--- config.mk ---
export PLATFORM = ihp-sg13g2
export DESIGN_NAME = prime_seq_gen
export DESIGN_NICKNAME = d
export VERILOG_FILES = /design/src/rtl/prime_seq_gen.sv
export SDC_FILE = /design/constraint.sdc
export NUM_CORES = 1
export LEC_CHECK = 0
export ABC_AREA = 0
export BUFFER_PORTS_ARGS = -buffer_cell sg13g2_buf_2
export CAP_MARGIN = 10
export CORE_UTILIZATION = 55
export CTS_BUF_LIST = sg13g2_buf_8
export CTS_CLUSTER_SIZE = 4
export DETAILED_ROUTE_END_ITERATION = 7
export PLACE_DENSITY = 0.73
export SYNTH_ARGS = -nofsm -noshare
export SYNTH_HDL_FRONTEND = slang
export SYNTH_SLANG_ARGS = --single-unit
--- constraint.sdc ---
create_clock -name clk -period 13.5 [get_ports clk]
set_input_delay 4.05 -clock clk [delete_from_list [all_inputs] [get_ports clk]]
set_output_delay 4.05 -clock clk [all_outputs]
set_load 0.02 [all_outputs]
--- src/rtl/prime_seq_gen.sv ---
// prime_seq_gen -- streams successive primes >= seed over a valid/ready handshake.
//
// Each candidate is tested by trial division, one divisor per clock.
// A candidate is prime once d*d exceeds it. It is composite as soon as some d
// divides it evenly.
//
// Optional build macro: PRIME_SEQ_ODD_SKIP_EN
//   When defined, only 2 and odd candidates are tried, and odd candidates are
//   divided by odd divisors only. The emitted sequence and the handshake are
//   unchanged; only the number of TEST cycles is reduced.
//
// Ports
//   clk          rising-edge clock
//   rst          synchronous active-high reset
//   start        one-cycle request, sampled only in IDLE
//   seed   [W]   lowest value to consider (values < 2 are treated as 2)
//   num    [CW]  number of primes to emit (0 -> immediate done)
//   prime_ready  consumer accepts prime_out this cycle
//   prime_out [W] current / last emitted prime
//   prime_valid  prime_out holds a prime awaiting acceptance
//   busy         high in every state except IDLE
//   done         one-cycle pulse when a request completes
//   ovf          sticky: ran out of W-bit candidates before num primes were
//                emitted; cleared by the next accepted start
module prime_seq_gen #(
    parameter int W  = 16,
    parameter int CW = 8
) (
    input  logic          clk,
    input  logic          rst,
    input  logic          start,
    input  logic [W-1:0]  seed,
    input  logic [CW-1:0] num,
    input  logic          prime_ready,
    output logic [W-1:0]  prime_out,
    output logic          prime_valid,
    output logic          busy,
    output logic          done,
    output logic          ovf
);

    typedef enum logic [1:0] {IDLE, TEST, EMIT, DONE} state_t;

    localparam logic [W-1:0]  CAND_MAX = '1;
    localparam logic [W-1:0]  TWO      = W'(2);
    localparam logic [CW-1:0] ONE_REM  = CW'(1);

    state_t        state, state_nx;
    logic [W-1:0]  cand, cand_nx;
    logic [W-1:0]  d, d_nx;
    logic [CW-1:0] rem, rem_nx;
    logic [W-1:0]  prime_out_nx;
    logic          ovf_nx;

    // Candidate stepping, computed once and shared by TEST and EMIT.
    logic [W-1:0]   start_cand, start_d;
    logic [W-1:0]   adv_cand, adv_d, d_step;
    logic           adv_ovf;
    logic [2*W-1:0] d_sq;

    // Full-width square, so the prime test stays correct near 2^W-1.
    assign d_sq = (2*W)'(d) * (2*W)'(d);

`ifdef PRIME_SEQ_ODD_SKIP_EN
    always_comb begin
        if (seed < TWO)
            start_cand = TWO;
        else if (seed > TWO && !seed[0])
            start_cand = seed + W'(1);   // an even seed is at most 2^W-2, so no wrap
        else
            start_cand = seed;
        start_d  = (start_cand == TWO) ? TWO : W'(3);
        // Past 2 every candidate is odd, so stepping by 2 keeps it odd.
        adv_ovf  = (cand != TWO) && (cand >= CAND_MAX - W'(1));
        adv_cand = (cand == TWO) ? W'(3) : cand + TWO;
        adv_d    = W'(3);
        d_step   = TWO;
    end
`else
    always_comb begin
        start_cand = (seed < TWO) ? TWO : seed;
        start_d    = TWO;
        adv_ovf    = (cand == CAND_MAX);
        adv_cand   = cand + W'(1);
        adv_d      = TWO;
        d_step     = W'(1);
    end
`endif

    always_comb begin
        // NOTE: every signal gets a default before the case statement, so no
        // path through the block can leave it unassigned and infer a latch.
        state_nx     = state;
        cand_nx      = cand;
        d_nx         = d;
        rem_nx       = rem;
        prime_out_nx = prime_out;
        ovf_nx       = ovf;

        unique case (state)
            IDLE: begin
                if (start) begin
                    ovf_nx = 1'b0;
                    if (num != '0) begin
                        cand_nx  = start_cand;
                        d_nx     = start_d;
                        rem_nx   = num;
                        state_nx = TEST;
                    end else begin
                        state_nx = DONE;
                    end
                end
            end

            TEST: begin
                if (d_sq > (2*W)'(cand)) begin
                    prime_out_nx = cand;
                    state_nx     = EMIT;
                end else if ((cand % d) == '0) begin
                    if (adv_ovf) begin
                        ovf_nx   = 1'b1;
                        state_nx = DONE;
                    end else begin
                        cand_nx = adv_cand;
                        d_nx    = adv_d;
                    end
                end else begin
                    d_nx = d + d_step;
                end
            end

            EMIT: begin
                if (prime_ready) begin
                    rem_nx = rem - ONE_REM;
                    if (rem == ONE_REM) begin
                        state_nx = DONE;
                    end else if (adv_ovf) begin
                        ovf_nx   = 1'b1;
                        state_nx = DONE;
                    end else begin
                        cand_nx  = adv_cand;
                        d_nx     = adv_d;
                        state_nx = TEST;
                    end
                end
            end

            DONE: state_nx = IDLE;

            default: state_nx = IDLE;
        endcase
    end

    // NOTE: state is updated with non-blocking assignments, so every register
    // samples the values from before the edge, whatever order the lines are in.
    always_ff @(posedge clk) begin
        if (rst) begin
            state     <= IDLE;
            prime_out <= '0;
            ovf       <= 1'b0;
            // NOTE: the working registers are cleared here as well. Nothing
            // reads them before IDLE reloads them, but clearing them keeps
            // their values deterministic after reset.
            cand      <= '0;
            d         <= '0;
            rem       <= '0;
        end else begin
            state     <= state_nx;
            prime_out <= prime_out_nx;
            ovf       <= ovf_nx;
            cand      <= cand_nx;
            d         <= d_nx;
            rem       <= rem_nx;
        end
    end

    assign prime_valid = (state == EMIT);
    assign busy        = (state != IDLE);
    assign done        = (state == DONE);

endmodule

==> results.ini <==
[place]
port_buffers = 47
gp_congestion = 0.5519
detailed_place_hpwl_um = 90860
placed_area_um2 = 43630

[floorplan]
ios = 48
tap_cells = 0
die_h_um = 305.1
coreArea_um2 = 72400
rows = 71
die_area_um2 = 93090
initial_core_util_pct = 55.42
fp.dieW_um = 305.1

[critical_path]
critPathBufInv = 36
cp_max_fo = 8
crit_path_end_kind = flip-flop
cp_slowest_stage_delay_ns = 0.28
crit_required_ns = 13.58
cp.arrival_ns = 15.75
reg2reg_from = d[4]$_SDFFE_PP0P_
cp_common_cell = a221oi_1
crit_slowest_cell = a221oi_1
startpoint_type = flip-flop
critPathTopFamily = compound AO/OA/AOI/OAI gates
critPathLaunch = d[4]$_SDFFE_PP0P_
crit_type = reg -> reg

[final_layout]
fin_util_pct = 63.83
area_growth_pct = 15.16
drive_above_1_share_pct = 8.166
diodes = 0
layout_commonest_cell = buf_1
design_area_um2 = 46210
layout_common_cells = buf_1 (1262), nand2_1 (421), nor2_1 (313), o21ai_1 (302), a21oi_1 (265)
final_nets = 4666

[synth]
synth.avg_cell_area_um2 = 11.17
yosysSeqAreaShare_pct = 7.204
ys_warn_count = 1
syn-cell-area_um2 = 40130
synth_compound_area_share_pct = 23.90
syn_inst = 3593
synth_comb_area_leader = simple AND/OR/NAND/NOR gates
yosys.area_share.simple_pct = 38.95
muxShareOfSynthArea_pct = 2.948
ys_seq_elements = 59
synth_cell_types = 42
synth_xor_area_share_pct = 9.153
ys.flop_type = dfrbpq_1

[global_route]
grt-busiest-layer = Metal2
grt_pass1_wl_um = 176900
grt_use_metal3_pct = 23.67
antenna_found_initial = 0
grt_pass1_vias = 27850
grt_usage_pct = 15.33
overflow = 0
grt_max_degree = 17
grt.metal2_usage_pct = 36.91
grtUsagemetal4_pct = 2.165

[outcome]
outcome = finished, violations left
violations = fanout limit, setup timing

[drt]
wl_per_cell_um = 24.79
dr.first_iter.drc_count = 3023
vias = 30890
remaining_drc_errors = 0
dr.pass1.iters = 5
via_per_inst = 6.656
totalWireLength_um = 115100
ant_nets = 0

[timing]
clock_skew_ns = 0.008084
finalWorstSetupSlack_ns = -2.165
hold_violations = 0
setup_viol = 33
period_minus_slack_ns = 15.66
maxSlewHeadroom_pct = 81.77
tightest_slew_ns = 0.4572
tns_ns = -68.82
fmax_mhz = 63.84
rsz0062_at_grt = true
drv_slew = 0
drv_fanout = 1
min_period_over_period_pct = 116.0

[cts]
clk_latency_ns = 0.22
cts_tree = built
htree_num_levels = 4
clk_pin_slew_worst_paths_ns = 0.03
clock_path_buffers = 2
cts_buffers = 17
cts-root-buf = buf_8
cts.sinks = 59

[hold_path]
hold_path.class = reg -> reg
hp-start = prime_out[11]$_SDFFE_PP0P_

[flow_run]
cap_violations = 0

-- per-stage QoR --
step                hold slack (ns)  worst slack [ns]  cells
finish                       0.3055            -2.165   4641
global route                 0.3271            -3.001   4641
global placement             0.2933            -1.292   4410
CTS                          0.3100            -1.069   4566
detailed placement           0.2997            -1.643   4410
floorplan                    0.2823           -0.6640   3651
-- timing repair --
item | in CTS | in global routing
setup endpoints to repair | 33 | 33
pin swaps | 112 | 166
endpoints found under the hold margin | 0 | 0
hold buffers | 0 | 0
resized for setup | 50 | 64
setup buffers | 134 | 78
-- metal layers --
metal	wire (µm)	vias up
Metal1	-	14590
Metal2	49530	13820
Metal3	48280	2380
Metal4	16250	101
Metal5	986	-
-- worst min-delay path, cell delays in order (launching register included) --
cell	delay (ns)
dfrbpq_1	0.17
nand2b_1	0.04
a21oi_1	0.06
-- sequential cells by signal, indices dropped and copies added (netlist names) --
signal	count
cand	16
d	16
prime_out	16
rem	8
state	2
ovf	1
-- cells by family after synthesis --
logic type	count (synthesis)
flops	59
simple gates	1712
mux	63
other cells	1
xor+xnor	253
compound gates	917
buf+inv	588
-- path summary, 6_finish.rpt --
check	end	slack, ns	depth (start not counted)
setup / recovery	cand[8]$_SDFFE_PP0P_	-2.16	119
hold / removal	prime_out[11]$_SDFFE_PP0P_	0.31	2
setup reg to reg	cand[8]$_SDFFE_PP0P_	-2.16	119
hold reg to reg	prime_out[11]$_SDFFE_PP0P_	0.31	2
-- area by class of cell --
class	count	area, µm²
fill	4073	26190
clock buffer	17	401.0
clock inverter	5	27.22
tie	59	428.2
timing repair buffer	1467	11420
inverter	89	506.2
multi-input combinational	2945	30530
sequential	59	2898
-- Yosys cell counts, types with 95 or more instances --
| master | n | share of area (%) |
|---|---|---|
| nor3_1 | 148 | 3.3 |
| buf_4 | 164 | 5.9 |
| a21o_1 | 129 | 4.1 |
| buf_8 | 95 | 5.6 |
| buf_1 | 153 | 2.8 |
| nand4_1 | 102 | 2.8 |
| xnor2_1 | 208 | 7.5 |
| nand2_1 | 429 | 7.8 |
| o21ai_1 | 302 | 6.8 |
| a21oi_1 | 288 | 6.5 |
| a221oi_1 | 107 | 3.9 |
| nor2_1 | 323 | 5.8 |
| nand3_1 | 157 | 3.5 |
| and2_1 | 96 | 2.2 |
Power is not shown: default switching activity piles up to over one toggle a cycle in this logic, so the estimate is an artifact.
